`config.mk`:
```
export PLATFORM = ihp-sg13g2
export DESIGN_NAME = alu_result_collector
export DESIGN_NICKNAME = d
export VERILOG_FILES = /design/src/rtl/alu_result_collector_pkg.sv /design/src/rtl/alu_result_collector_result_hold_reg.sv /design/src/rtl/alu_result_collector.sv
export SDC_FILE = /design/constraint.sdc
export NUM_CORES = 1
export LEC_CHECK = 0
export BUFFER_PORTS_ARGS = -buffer_cell sg13g2_buf_1
export CORE_MARGIN = 20
export CORE_UTILIZATION = 45
export DETAILED_ROUTE_END_ITERATION = 16
export PLACE_DENSITY = 0.72
export SYNTH_ARGS = -nofsm -noshare
export SYNTH_HDL_FRONTEND = slang
export SYNTH_HIERARCHICAL = 1
export SYNTH_SLANG_ARGS = --single-unit
export TNS_END_PERCENT = 20
```
`constraint.sdc`:
```
create_clock -name clk -period 2.1 [get_ports clk]
set_clock_uncertainty 0.05 [all_clocks]
set_input_delay 0.21 -clock clk [delete_from_list [all_inputs] [get_ports clk]]
set_output_delay 0.21 -clock clk [all_outputs]
set_load 0.01 [all_outputs]
```
`src/rtl/alu_result_collector_pkg.sv`:
```
// Shared parameters for the ALU result path and the result collector.
package parameters;

    localparam int unsigned RESULT_BUS_WIDTH = 32;
    localparam int unsigned MAX_BEATS        = 4;
    localparam int unsigned BEAT_CNT_W       = $clog2(MAX_BEATS + 1);

    typedef enum logic [1:0] {
        IDLE    = 2'd0,
        COLLECT = 2'd1,
        DISCARD = 2'd2
    } collector_state_e;

endpackage

```
`src/rtl/alu_result_collector_result_hold_reg.sv`:
```
// Output holding register: valid/ready handshake plus overflow detection
// when a new result arrives while the previous one is still unclaimed.
module result_hold_reg #(
    parameter int unsigned DW = 128,
    parameter int unsigned CW = 3
) (
    input  logic          clk,
    input  logic          rst,
    input  logic          load_i,
    input  logic [DW-1:0] load_data_i,
    input  logic [CW-1:0] load_beats_i,
    input  logic          ready_i,
    output logic          valid_o,
    output logic [DW-1:0] data_o,
    output logic [CW-1:0] beats_o,
    output logic          overflow_o
);

    logic          valid_q, valid_d;
    logic [DW-1:0] data_q, data_d;
    logic [CW-1:0] beats_q, beats_d;
    logic          overflow_q, overflow_d;
    logic          handshake_c;

    // Next-state: refill when empty or freed this cycle, otherwise drop and flag.
    always_comb begin
        valid_d     = valid_q;
        data_d      = data_q;
        beats_d     = beats_q;
        overflow_d  = 1'b0;
        handshake_c = valid_q & ready_i;
        if (load_i) begin
            if (!valid_q || handshake_c) begin
                valid_d = 1'b1;
                data_d  = load_data_i;
                beats_d = load_beats_i;
            end else begin
                overflow_d = 1'b1;
            end
        end else if (handshake_c) begin
            valid_d = 1'b0;
        end
    end

    // State register with synchronous reset.
    always_ff @(posedge clk) begin
        if (rst) begin
            valid_q    <= 1'b0;
            data_q     <= '0;
            beats_q    <= '0;
            overflow_q <= 1'b0;
        end else begin
            valid_q    <= valid_d;
            data_q     <= data_d;
            beats_q    <= beats_d;
            overflow_q <= overflow_d;
        end
    end

    assign valid_o    = valid_q;
    assign data_o     = data_q;
    assign beats_o    = beats_q;
    assign overflow_o = overflow_q;

endmodule

```
`src/rtl/alu_result_collector.sv`:
```
// Collects multi-beat ALU result bursts (LSB beat first) into one wide word
// and hands it to the writeback side over a valid/ready port.
module alu_result_collector #(
    parameter int unsigned RESULT_BUS_WIDTH = parameters::RESULT_BUS_WIDTH,
    parameter int unsigned MAX_BEATS        = parameters::MAX_BEATS
) (
    input  logic                                  clk,
    input  logic                                  rst,
    input  logic                                  result_valid,
    input  logic [RESULT_BUS_WIDTH-1:0]           result,
    input  logic                                  result_last,
    input  logic                                  result_rst,
    output logic                                  out_valid,
    input  logic                                  out_ready,
    output logic [MAX_BEATS*RESULT_BUS_WIDTH-1:0] out_data,
    output logic [$clog2(MAX_BEATS+1)-1:0]        out_beats,
    output logic                                  err_overlen,
    output logic                                  err_overflow,
    output logic                                  abort_pulse
);
    import parameters::*;

    localparam int unsigned W  = RESULT_BUS_WIDTH;
    localparam int unsigned N  = MAX_BEATS;
    localparam int unsigned CW = $clog2(MAX_BEATS + 1);
    localparam int unsigned DW = MAX_BEATS * RESULT_BUS_WIDTH;

    collector_state_e state_q, state_d;
    logic [CW-1:0]    cnt_q, cnt_d;
    logic [DW-1:0]    acc_q, acc_d;
    logic             err_overlen_q, err_overlen_d;
    logic             abort_q, abort_d;

    logic [DW-1:0]    beat_word_c;
    logic             complete_c;
    logic [DW-1:0]    cmp_data_c;
    logic [CW-1:0]    cmp_beats_c;

    // Accumulator FSM: place beats, detect completion, overlength and aborts.
    always_comb begin
        state_d       = state_q;
        cnt_d         = cnt_q;
        acc_d         = acc_q;
        err_overlen_d = 1'b0;
        abort_d       = 1'b0;
        complete_c    = 1'b0;
        cmp_data_c    = '0;
        cmp_beats_c   = '0;

        beat_word_c = acc_q;
        for (int unsigned k = 0; k < N; k++) begin
            if (cnt_q == CW'(k)) begin
                beat_word_c[k*W +: W] = result;
            end
        end

        case (state_q)
            IDLE: begin
                // result_rst wins over a coincident beat, even with nothing to abort
                if (!result_rst && result_valid) begin
                    if (result_last) begin
                        complete_c  = 1'b1;
                        cmp_data_c  = DW'(result);
                        cmp_beats_c = CW'(1);
                    end else begin
                        acc_d   = DW'(result);
                        cnt_d   = CW'(1);
                        state_d = COLLECT;
                    end
                end
            end
            COLLECT: begin
                if (result_rst) begin
                    acc_d   = '0;
                    cnt_d   = '0;
                    abort_d = 1'b1;
                    state_d = IDLE;
                end else if (result_valid) begin
                    if (cnt_q == CW'(N)) begin
                        err_overlen_d = 1'b1;
                        acc_d         = '0;
                        cnt_d         = '0;
                        state_d       = result_last ? IDLE : DISCARD;
                    end else if (result_last) begin
                        complete_c  = 1'b1;
                        cmp_data_c  = beat_word_c;
                        cmp_beats_c = cnt_q + CW'(1);
                        acc_d       = '0;
                        cnt_d       = '0;
                        state_d     = IDLE;
                    end else begin
                        acc_d = beat_word_c;
                        cnt_d = cnt_q + CW'(1);
                    end
                end
            end
            DISCARD: begin
                if (result_rst) begin
                    acc_d   = '0;
                    cnt_d   = '0;
                    abort_d = 1'b1;
                    state_d = IDLE;
                end else if (result_valid && result_last) begin
                    state_d = IDLE;
                end
            end
            default: begin
                acc_d   = '0;
                cnt_d   = '0;
                state_d = IDLE;
            end
        endcase
    end

    // Accumulator state and pulse registers.
    always_ff @(posedge clk) begin
        if (rst) begin
            state_q       <= IDLE;
            cnt_q         <= '0;
            acc_q         <= '0;
            err_overlen_q <= 1'b0;
            abort_q       <= 1'b0;
        end else begin
            state_q       <= state_d;
            cnt_q         <= cnt_d;
            acc_q         <= acc_d;
            err_overlen_q <= err_overlen_d;
            abort_q       <= abort_d;
        end
    end

    assign err_overlen = err_overlen_q;
    assign abort_pulse = abort_q;

    result_hold_reg #(
        .DW (DW),
        .CW (CW)
    ) u_hold (
        .clk          (clk),
        .rst          (rst),
        .load_i       (complete_c),
        .load_data_i  (cmp_data_c),
        .load_beats_i (cmp_beats_c),
        .ready_i      (out_ready),
        .valid_o      (out_valid),
        .data_o       (out_data),
        .beats_o      (out_beats),
        .overflow_o   (err_overflow)
    );

endmodule

```
* Yosys cells after proc, flatten, opt, wreduce, memory -nomap -nowiden *
Index checks and enable logic that the tools add are counted.

storage, ports and cells
  input port bits = 38
  word-level logic and storage cells = 100
  flip-flop bits (word level) = 268
  output and inout bits = 135

cells by class
  $add $sub $neg = 1
  bitwise gates (word level) = 5
  equality and inequality tests = 13
  reductions and logical operators = 16
  multiplexer cells = 56

operator list
  operator                                                               number
  128-bit two-way mux                                                    11
  128-bit one-hot mux with 3 select lines                                1
  128-bit one-hot mux with 2 select lines                                1
  32-bit two-way mux                                                     6
  3-bit two-way mux                                                      11
  2-bit two-way mux                                                      9
  1-bit two-way mux                                                      13
  3-bit one-hot mux with 3 select lines                                  1
  3-bit by 2-bit equality test with 1-bit output, second input constant  2
  2-bit != test, second input constant                                   3
  3-bit != test, second input constant                                   2
  2-bit one-hot mux with 3 select lines                                  1
  3-bit one-hot mux with 2 select lines                                  1
  2-bit OR reduction                                                     3
  5-bit AND reduction                                                    1
  4-bit != test, second input constant                                   1
  1-bit NOT                                                              4
  2-bit AND reduction                                                    2
  4-bit AND reduction                                                    1
  4-bit OR reduction                                                     1
  3-bit by 1-bit adder with 3-bit output, second input constant          1
  3-bit by 1-bit equality test with 1-bit output, second input constant  1
  3-bit equality test, second input constant                             1
  3-bit zero test                                                        1
  other kinds (10)                                                       12

* Depth between registers and ports, before layout *
Gate-level depths: netlist of the first run.

  depth in word-level cells = 7
  gate-level depth with buffers = 13
  mapped depth without buffers = 7

* By module *
The synthesis of the first run kept the hierarchy.

by module, submodules not included
  module                area each (um^2)  seq. area each (um^2)  times used  cells an instance
  alu_result_collector  14470.3           6613.5                 1           977
  result_hold_reg       12127.4           6515.5                 1           577

* Worst setup path after synthesis of the first run *
OpenSTA, ideal clock, no wires.

  path type = flip-flop to flip-flop
  start = register state_q[0]
  end = register u_hold.data_q[100] (netlist: u_hold/data_o[100])
  library setup time = 0.122 ns
  cell stages (with the launch flop) = 14
  clock period less this slack = 1.566 ns
  setup slack = 0.534 ns
  path buffers = 7
  required time = 1.928 ns
  arrival = 1.394 ns
  path through = dfrbpq_1 > buf_8 > nor2b_2 > nand3_1 > buf_4 > nand2b_1 > buf_4 > buf_2 > nand2_1 > and2_1 > buf_8 > buf_16 > buf_16 > mux2_1

between the ends
  word-level cells in the longest chain between the ends = 3
  elaborated cells on any way between the ends = 5
  classes of those cells = eq/ne (1); mux (2); reduce/logical (2)

RTL lines
  what                                                                               RTL line                                    text
  from (decl)                                                                        alu_result_collector.sv:28                  collector_state_e state_q, state_d;
  from (signal assigned)                                                             alu_result_collector.sv:124                 state_q <= state_d;
  2-bit by 1-bit equality test with 1-bit output or 2-bit zero test (tied branches)  alu_result_collector.sv:57                  case (state_q)
  1-bit one-hot mux with 2 select lines (*)                                          alu_result_collector.sv:57
  via complete_c                                                                     alu_result_collector.sv:35                  logic complete_c;
  2-bit AND reduction (no line) (*)                                                  n/a
  to (signal assigned)                                                               alu_result_collector_result_hold_reg.sv:54  data_q <= data_d;
  to (decl)                                                                          alu_result_collector_result_hold_reg.sv:20  logic [DW-1:0] data_q, data_d;

Mark *: on every way through the listed nets, which the timed path passes. The rest lies on a longest branch.
A chain may end at the register's enable or synchronous reset.

* Worst setup path in the final report of the first run *
  start = register cnt_q[0]
  end = register u_hold.data_q[59] (netlist: u_hold/data_o[59])

between the ends
  word-level cells in the longest chain between the ends = 7
  elaborated cells on any way between the ends = 13
  classes of those cells = eq/ne (2); mux (10); reduce/logical (1)

RTL lines
  what                                            RTL line                     text
  from (decl)                                     alu_result_collector.sv:29   logic [CW-1:0] cnt_q, cnt_d;
  from (signal assigned)                          alu_result_collector.sv:125  cnt_q <= cnt_d;
  3-bit by 1-bit equality test with 1-bit output  alu_result_collector.sv:52   if (cnt_q == CW'(k)) begin
  32-bit two-way mux                              alu_result_collector.sv:52
  128-bit two-way mux                             alu_result_collector.sv:84   end else if (result_last) begin
  128-bit two-way mux (*)                         alu_result_collector.sv:79   if (cnt_q == CW'(N)) begin
  128-bit two-way mux (*)                         alu_result_collector.sv:78   end else if (result_valid) begin
  128-bit two-way mux (*)                         alu_result_collector.sv:73   if (result_rst) begin
  128-bit one-hot mux with 2 select lines (*)     alu_result_collector.sv:57
  via cmp_data_c[59]                              alu_result_collector.sv:36   logic [DW-1:0] cmp_data_c;

Marks and branches as above.

==> impl_results.rst, run 1 <==
.. list-table::
   :header-rows: 1

   * - Metric
     - Value
   * - Y dimension of the die
     - 283 um
   * - Metal4 layer wire length in the routed design
     - 1040 um
   * - Final Cycle Share
     - 85.2%
   * - Estimated wirelength of the detail-placed design
     - 43400 um
   * - Maximum resistive drop on vdd
     - 20.2 mV
   * - Number of levels in the clock H-tree
     - 3
   * - Element type at the critical path start
     - flip-flop
   * - Clock network power share
     - 38.1%
   * - CP max FO
     - 8
   * - CTS Root Buffer Type
     - buf_8
   * - Count of unique library cells instantiated by Yosys
     - 31
   * - Setup repair bufs after CTS
     - 0
   * - Share of the yosys chip area belonging to registers
     - 49.4%
   * - Initial standard-cell utilization of the core
     - 46.0%
   * - Smallest hold slack
     - 0.112 ns
   * - Leftover overflow at the end of global routing
     - 0
   * - RSZ-0062 raised after global routing
     - false
   * - Required time of the critical path
     - 2.24 ns
   * - Number of antenna violations at the first check in global routing
     - 0
   * - All-layer global routing usage
     - 8.87%
   * - Number of hold-repair buffers added at the cts stage
     - 0
   * - Final setup violating endpoints
     - 0
   * - Share of the synthesized area in compound gates (AO/OA/AOI/OAI)
     - 10.3%
   * - Clock slew at the register clock pins of the worst setup and hold paths
     - 0.03 ns
   * - Number of primary I/O pins
     - 173
   * - Floorplan die width
     - 283 um
   * - TritonCTS buffer count
     - 43
   * - Data arrival time of the critical path
     - 1.93 ns
   * - Layout overhead on the synthesized area
     - 16.8%
   * - Critical hold path startpoint
     - rst
   * - Reported max-cap violation count
     - 0
   * - Power share of the sequential group
     - 57.3%
   * - Worst slew margin relative to its limit
     - 85.1%
   * - Critical Path Source
     - cnt_q[0]
   * - Kind of end point of the critical path
     - flip-flop
   * - DR DRC count
     - 0
   * - # rows
     - 63
   * - Critical path class
     - reg -> reg
   * - Worst Setup Slack, final
     - 0.310 ns
   * - Reg-to-reg startpoint
     - cnt_q[0]
   * - Global-route wire length before repair
     - 83500 um
   * - Last weighted congestion value of the routability-driven placer
     - 0.513
   * - Slew at the pin closest to its max-slew limit
     - 0.373 ns
   * - TritonCTS Sinks
     - 268
   * - Post-route setup TNS
     - 0 ns
   * - Number of warnings issued by yosys
     - 4
   * - Switching Share
     - 15.9%
   * - Count of cells resized by post-cts repair
     - 0
   * - Number of standard cells after synthesis
     - 1554
   * - Final slew viol count
     - 0
   * - Post-synthesis sequential element count
     - 268
   * - Setup Slack @ Placement
     - 0.298 ns
   * - Switching power
     - 1.94 mW
   * - Share of post-route cells with drive strength above 1
     - 5.44%
   * - Post-synthesis mux area share
     - 9.07%
   * - Maximum buffer depth of the clock tree
     - 3
   * - Final critical path time including I/O delays and setup
     - 1.79 ns
   * - Dpl cell area
     - 0.0290 mm^2
   * - Wire per inst
     - 26.2 um
   * - Overall die area
     - 0.0802 mm^2
   * - Tap Count
     - 0
   * - Power density over the cells
     - 393 mW/mm^2
   * - Total Nets Final
     - 2130
   * - Dominant combinational cell family by area after synthesis
     - simple AND/OR/NAND/NOR gates
   * - Number of global-route vias before repair
     - 11900
   * - Leading register cell type out of synthesis
     - dfrbpq_1
   * - Drt first pass iters
     - 5
   * - Final hold vios
     - 0
   * - DR WL Metal3
     - 25600 um
   * - Insertion delay of the later-clocked pin in the worst-skew pair
     - 0.31 ns
   * - Internal cell power
     - 10.3 mW
   * - Vias
     - 11400
   * - Number of max-fanout violations in the final report
     - 0
   * - Outcome
     - completed
   * - Average cell area after synthesis
     - 17.1 um^2
   * - Leakage
     - 1810 nW
   * - Highest Clock Rate
     - 559 MHz
   * - Count of input and output buffers
     - 172
   * - Largest net degree at the start of global routing
     - 9
   * - Metal2 wire length
     - 28200 um
   * - Number of vias per cell after detailed routing
     - 5.42
   * - Clock tree from TritonCTS
     - built
   * - Xor-xnor portion of the synthesized cell area
     - 0.109%
   * - Worst min-delay path category
     - in -> reg
   * - Antenna Violating Nets Remaining
     - 0
   * - DR iter-0 viols
     - 530
   * - Placeable Area
     - 0.0578 mm^2
   * - Number of diodes added for antenna fixing
     - 0
   * - Area fraction in and, or, nand and nor cells after synthesis
     - 21.1%
   * - Post-Synthesis Cell Area
     - 0.0266 mm^2
   * - Uppermost metal layer occupied by signal nets
     - Metal5
   * - Post-route standard cell area excluding fillers
     - 0.0311 mm^2
   * - Routed Wire Length
     - 54900 um
   * - Relative contribution of combinational cells to total power
     - 4.6%
through the flow:
| stage | util (%) | cells | total power, mW |
|---|---|---|---|
| after detailed placement | 50.2 | 2047 | 7.60 |
| final | 53.7 | 2097 | 12.2 |
| after CTS | 53.7 | 2097 | 12.2 |
| after global placement | 50.2 | 2047 | 7.59 |
| after global routing | 53.7 | 2097 | 12.5 |
| after floorplan | - | 1820 | 7.52 |
critical path, cell delays in order, from the launching register on:
cell	delay, ns
dfrbpq_1	0.23
buf_1	0.20
nand2b_1	0.16
nor2_2	0.24
buf_2	0.21
buf_1	0.16
nand2_1	0.08
a21oi_1	0.12
nor2b_1	0.13
mux2_1	0.10
sequential cells by signal, indices dropped and copies added (netlist names):
register           flops
u_hold/data_o        128
u_hold/overflow_o      1
abort_pulse            1
u_hold/valid_o         1
cnt_q                  3
err_overlen            1
u_hold/beats_o         3
acc_q                128
state_q                2
metal layers:
layer   vias up  GRT usage [%]
Metal2     5132           21.0
Metal4        3              0
Metal5        -              0
Metal3      181           15.1
Metal1     6055              -
cell usage after synthesis, drive strengths merged, types with 5 or more instances:
master,n,share of area [%]
nand3,6,0.20
nand2,263,7.2
nand2b,103,3.5
dfrbpq,268,49
nor2,14,0.44
nor3,5,0.23
and2,5,0.17
a21oi,103,3.9
inv,69,1.4
nor2b,268,9.2
buf,131,8.6
mux2,133,9.1
a22oi,36,1.5
o21ai,137,4.7
path summary, 6_finish.rpt:
path / to / slack [ns] / cells past startpoint
worst max register to register: u_hold/data_o[59] / 0.31 / 9
worst min register to register: acc_q[16] / 0.23 / 2
worst min-delay path: cnt_q[2] / 0.11 / 2
worst max-delay path: u_hold/data_o[59] / 0.31 / 9
layout by cell type (no fill, tap or decap), drive strengths merged:
cell	n
or2	3
mux2	133
nor2b	268
tiehi	268
nor2	14
or4	1
a21o	1
o21ai	137
and2	5
xor2	2
nand3	6
nand2	263
dfrbpq	268
a21oi	103
a221oi	3
inv	70
nand2b	103
a22oi	36
nor3	5
nor4	1
buf	407
logic make-up (layout without fill, tap and decap cells):
kind of cell,Yosys count,after routing
AO/OA/AOI/OAI,280,280
XOR/XNOR,2,2
buffers and inverters,200,477
flip-flops,268,268
multiplexers,133,133
other,2,268
AND/OR/NAND/NOR,669,669
area by class of cell:
| type | count | area [um^2] |
|---|---|---|
| Clock inverter | 1 | 10.9 |
| Inverter | 69 | 377 |
| Fill cell | 3315 | 26800 |
| Sequential cell | 268 | 13100 |
| Multi-Input combinational cell | 1084 | 10800 |
| Timing Repair Buffer | 358 | 2780 |
| Tie cell | 268 | 1950 |
| Clock buffer | 49 | 2030 |
power by group through the flow:
stage	Sequential, mW	Clock, mW	Combinational, mW
2_1_floorplan	7.04	0	0.479
3_3_place_gp	7.05	0	0.541
6_report	6.99	4.66	0.559
5_1_grt	6.99	4.89	0.616
3_5_place_dp	7.05	0	0.547
4_1_cts	6.99	4.69	0.549
(Power assumes the default switching activity.)
==> run 2, diff against run 1 <==
Settings changed: ABC_AREA set to 1, PLACE_DENSITY 0.72 to 0.63.
==> run 2 against run 1 <==
  * Clock-buffer cell count is the same
  * Cell count grew 28%
  * Hold slack lost 0.032 ns
  * Largest power group unchanged
  * Critical path depth increased by 5
  * Sequential share of layout area fell by 4.2 points
  * Critical endpoint is now u_hold/data_o[34]
  * Setup slack lost 0.11 ns
  * Area after synthesis increased by 11%
  * Power up 35%
  * First-iteration DRC count grew 59%
==> impl_results.rst, run 2 <==
.. list-table::
   :header-rows: 1

   * - Metric
     - Value
   * - Max stage delay on crit path
     - 0.21 ns
   * - Number of standard cells after synthesis
     - 2096
   * - Antenna Violating Nets Remaining
     - 0
   * - Maximum buffer depth of the clock tree
     - 3
   * - Leakage
     - 2040 nW
   * - Count of input and output buffers
     - 172
   * - Most frequent cell after synthesis
     - nand2_1
   * - Reg-to-reg startpoint
     - state_q[0]
   * - Total Nets Final
     - 2708
   * - Final Cycle Share
     - 90.4%
   * - Clock slew at the register clock pins of the worst setup and hold paths
     - 0.03 ns
   * - Kind of end point of the critical path
     - flip-flop
   * - Layout overhead on the synthesized area
     - 17.0%
   * - CP max FO
     - 8
   * - Number of max-fanout violations in the final report
     - 0
   * - Post-route standard cell area excluding fillers
     - 0.0345 mm^2
   * - Share of Yosys cell area claimed by the top area cell type
     - 44.5%
   * - Number of hold-repair buffers added at the cts stage
     - 0
   * - Number of warnings issued by yosys
     - 4
   * - Power density over the cells
     - 477 mW/mm^2
   * - Count of cells resized by post-cts repair
     - 0
   * - Most used cell along the critical path
     - buf_1
   * - Smallest hold slack
     - 0.0798 ns
   * - Number of primary I/O pins
     - 173
   * - Share of the yosys chip area belonging to registers
     - 44.5%
   * - Tap Count
     - 0
   * - Initial standard-cell utilization of the core
     - 45.5%
   * - Number of diodes added for antenna fixing
     - 0
   * - Leftover overflow at the end of global routing
     - 0
   * - Vias
     - 14700
   * - Number of levels in the clock H-tree
     - 3
   * - Final hold vios
     - 0
   * - Slew at the pin closest to its max-slew limit
     - 0.385 ns
   * - Outcome
     - completed
   * - Estimated wirelength of the detail-placed design
     - 52700 um
   * - Highest Clock Rate
     - 527 MHz
   * - Last weighted congestion value of the routability-driven placer
     - 0.529
   * - Number of vias per cell after detailed routing
     - 5.49
   * - Maximum resistive drop on vdd
     - 28.7 mV
   * - Yosys top cell by area
     - dfrbpq_1
   * - Overall die area
     - 0.0876 mm^2
   * - Final slew viol count
     - 0
   * - Top cells by instance count after synthesis
     - 406 x nand2_1, 268 x dfrbpq_1, 196 x a21oi_1, 172 x inv_1, 170 x nor2_1
   * - Critical path class
     - reg -> reg
   * - Critical hold path startpoint
     - result[5]
   * - Final setup violating endpoints
     - 0
   * - # rows
     - 67
   * - Global-route wire length before repair
     - 101000 um
   * - Floorplan die width
     - 296 um
   * - Post-Synthesis Cell Area
     - 0.0295 mm^2
   * - CTS Root Buffer Type
     - buf_8
   * - Reported max-cap violation count
     - 0
   * - Cell with the largest stage delay on the worst path
     - dfrbpq_1
   * - Worst min-delay path category
     - in -> reg
   * - Largest net degree at the start of global routing
     - 9
   * - Post-route setup TNS
     - 0 ns
   * - Routed Wire Length
     - 67100 um
   * - Leading register cell type out of synthesis
     - dfrbpq_1
   * - Element type at the critical path start
     - flip-flop
   * - Wire per inst
     - 25.1 um
   * - TritonCTS Sinks
     - 268
   * - Insertion delay of the later-clocked pin in the worst-skew pair
     - 0.31 ns
   * - Drt first pass iters
     - 5
   * - Number of antenna violations at the first check in global routing
     - 0
   * - Setup repair bufs after CTS
     - 0
   * - Clock tree from TritonCTS
     - built
   * - Relative contribution of combinational cells to total power
     - 21.6%
   * - Critical Path Source
     - state_q[0]
   * - Required time of the critical path
     - 2.23 ns
   * - Post-synthesis sequential element count
     - 268
   * - Data arrival time of the critical path
     - 2.03 ns
   * - Switching Share
     - 24.4%
   * - Number of global-route vias before repair
     - 14400
   * - All-layer global routing usage
     - 9.82%
   * - Switching power
     - 4.02 mW
   * - Count of unique library cells instantiated by Yosys
     - 26
   * - DR DRC count
     - 0
   * - TritonCTS buffer count
     - 43
   * - Final critical path time including I/O delays and setup
     - 1.90 ns
   * - Y dimension of the die
     - 296 um
   * - Internal cell power
     - 12.5 mW
   * - Share of post-route cells with drive strength above 1
     - 9.91%
   * - Leading cell type in the layout, fill and taps excluded
     - buf_1
   * - RSZ-0062 raised after global routing
     - false
   * - Power share of the sequential group
     - 49.9%
   * - Most used cells in the layout excluding fill and tap cells
     - 408 x buf_1, 406 x nand2_1, 268 x dfrbpq_1, 268 x tiehi, 196 x a21oi_1
   * - Dpl cell area
     - 0.0325 mm^2
   * - DR iter-0 viols
     - 844
   * - Critical-path cell list
     - nand2_2 -> nor2_2 -> nand2b_1 -> nor2b_1 -> buf_2 -> buf_1 -> buf_1 -> buf_1 -> buf_1 -> and2_1 -> inv_1 -> nand3_1 -> nand2_1 -> nor2b_2
   * - Cell types occupying the most area after synthesis
     - dfrbpq_1 45%, nand2_1 10%, a21oi_1 6.0%, nand2b_2 4.4%, nor2_1 4.2%
   * - Average cell area after synthesis
     - 14.1 um^2
   * - Worst slew margin relative to its limit
     - 84.7%
   * - Clock network power share
     - 28.5%
   * - Placeable Area
     - 0.0648 mm^2
-- run 2: cells by family after synthesis --
group | share of synthesized area [%]
simple gates | 34.8
buf+inv | 10.6
compound gates | 10.0
flops | 44.5
other cells | 0.0492
-- run 2: per-layer routing --
metal	GRT usage [%]	wire length [um]	vias up
Metal5	0	18	-
Metal4	0.817	3720	2
Metal3	15.2	29200	435
Metal2	24.2	34200	6552
Metal1	-	-	7697
-- run 2: power by group through the flow --
stage          clock network (mW)  registers, mW  logic, mW
3_5_place_dp                    0           8.28       3.51
5_1_grt                      4.92           8.27       3.96
6_report                     4.69           8.22       3.57
2_1_floorplan                   0           8.27       2.75
4_1_cts                      4.72           8.22       3.54
3_3_place_gp                    0           8.26       3.45
-- run 2: final timing paths --
path	endpoint	slack [ns]	cells past startpoint
min reg2reg	acc_q[121]	0.26	2
max	u_hold/data_o[34]	0.20	14
max reg2reg	u_hold/data_o[34]	0.20	14
min	acc_q[5]	0.08	3
-- run 2: final cells by class --
cell class / count / area (um^2)
tie: 268 / 1950
fill: 3824 / 30300
multi-input combinational: 1481 / 13200
clock buffer: 49 / 2030
sequential: 268 / 13100
timing repair buffer: 430 / 3180
inverter: 178 / 987
clock inverter: 1 / 10.9
-- run 2: through the flow --
step                      util (%)  instances  setup WS (ns)  power (mW)
after floorplan                  -       2362          0.617        11.0
after global placement        50.1       2623          0.162        11.7
after detailed placement      50.1       2625          0.117        11.8
after CTS                     53.3       2675          0.148        16.5
after global routing          53.3       2675         0.0569        17.1
final                         53.3       2675          0.202        16.5
-- run 2: worst max-delay path, delay by kind of cell, from the launching register on --
| kind | cells | cell delay [ns] |
|---|---|---|
| and+or+nand+nor | 8 | 0.66 |
| buffers and inverters | 6 | 0.85 |
| DFF | 1 | 0.21 |
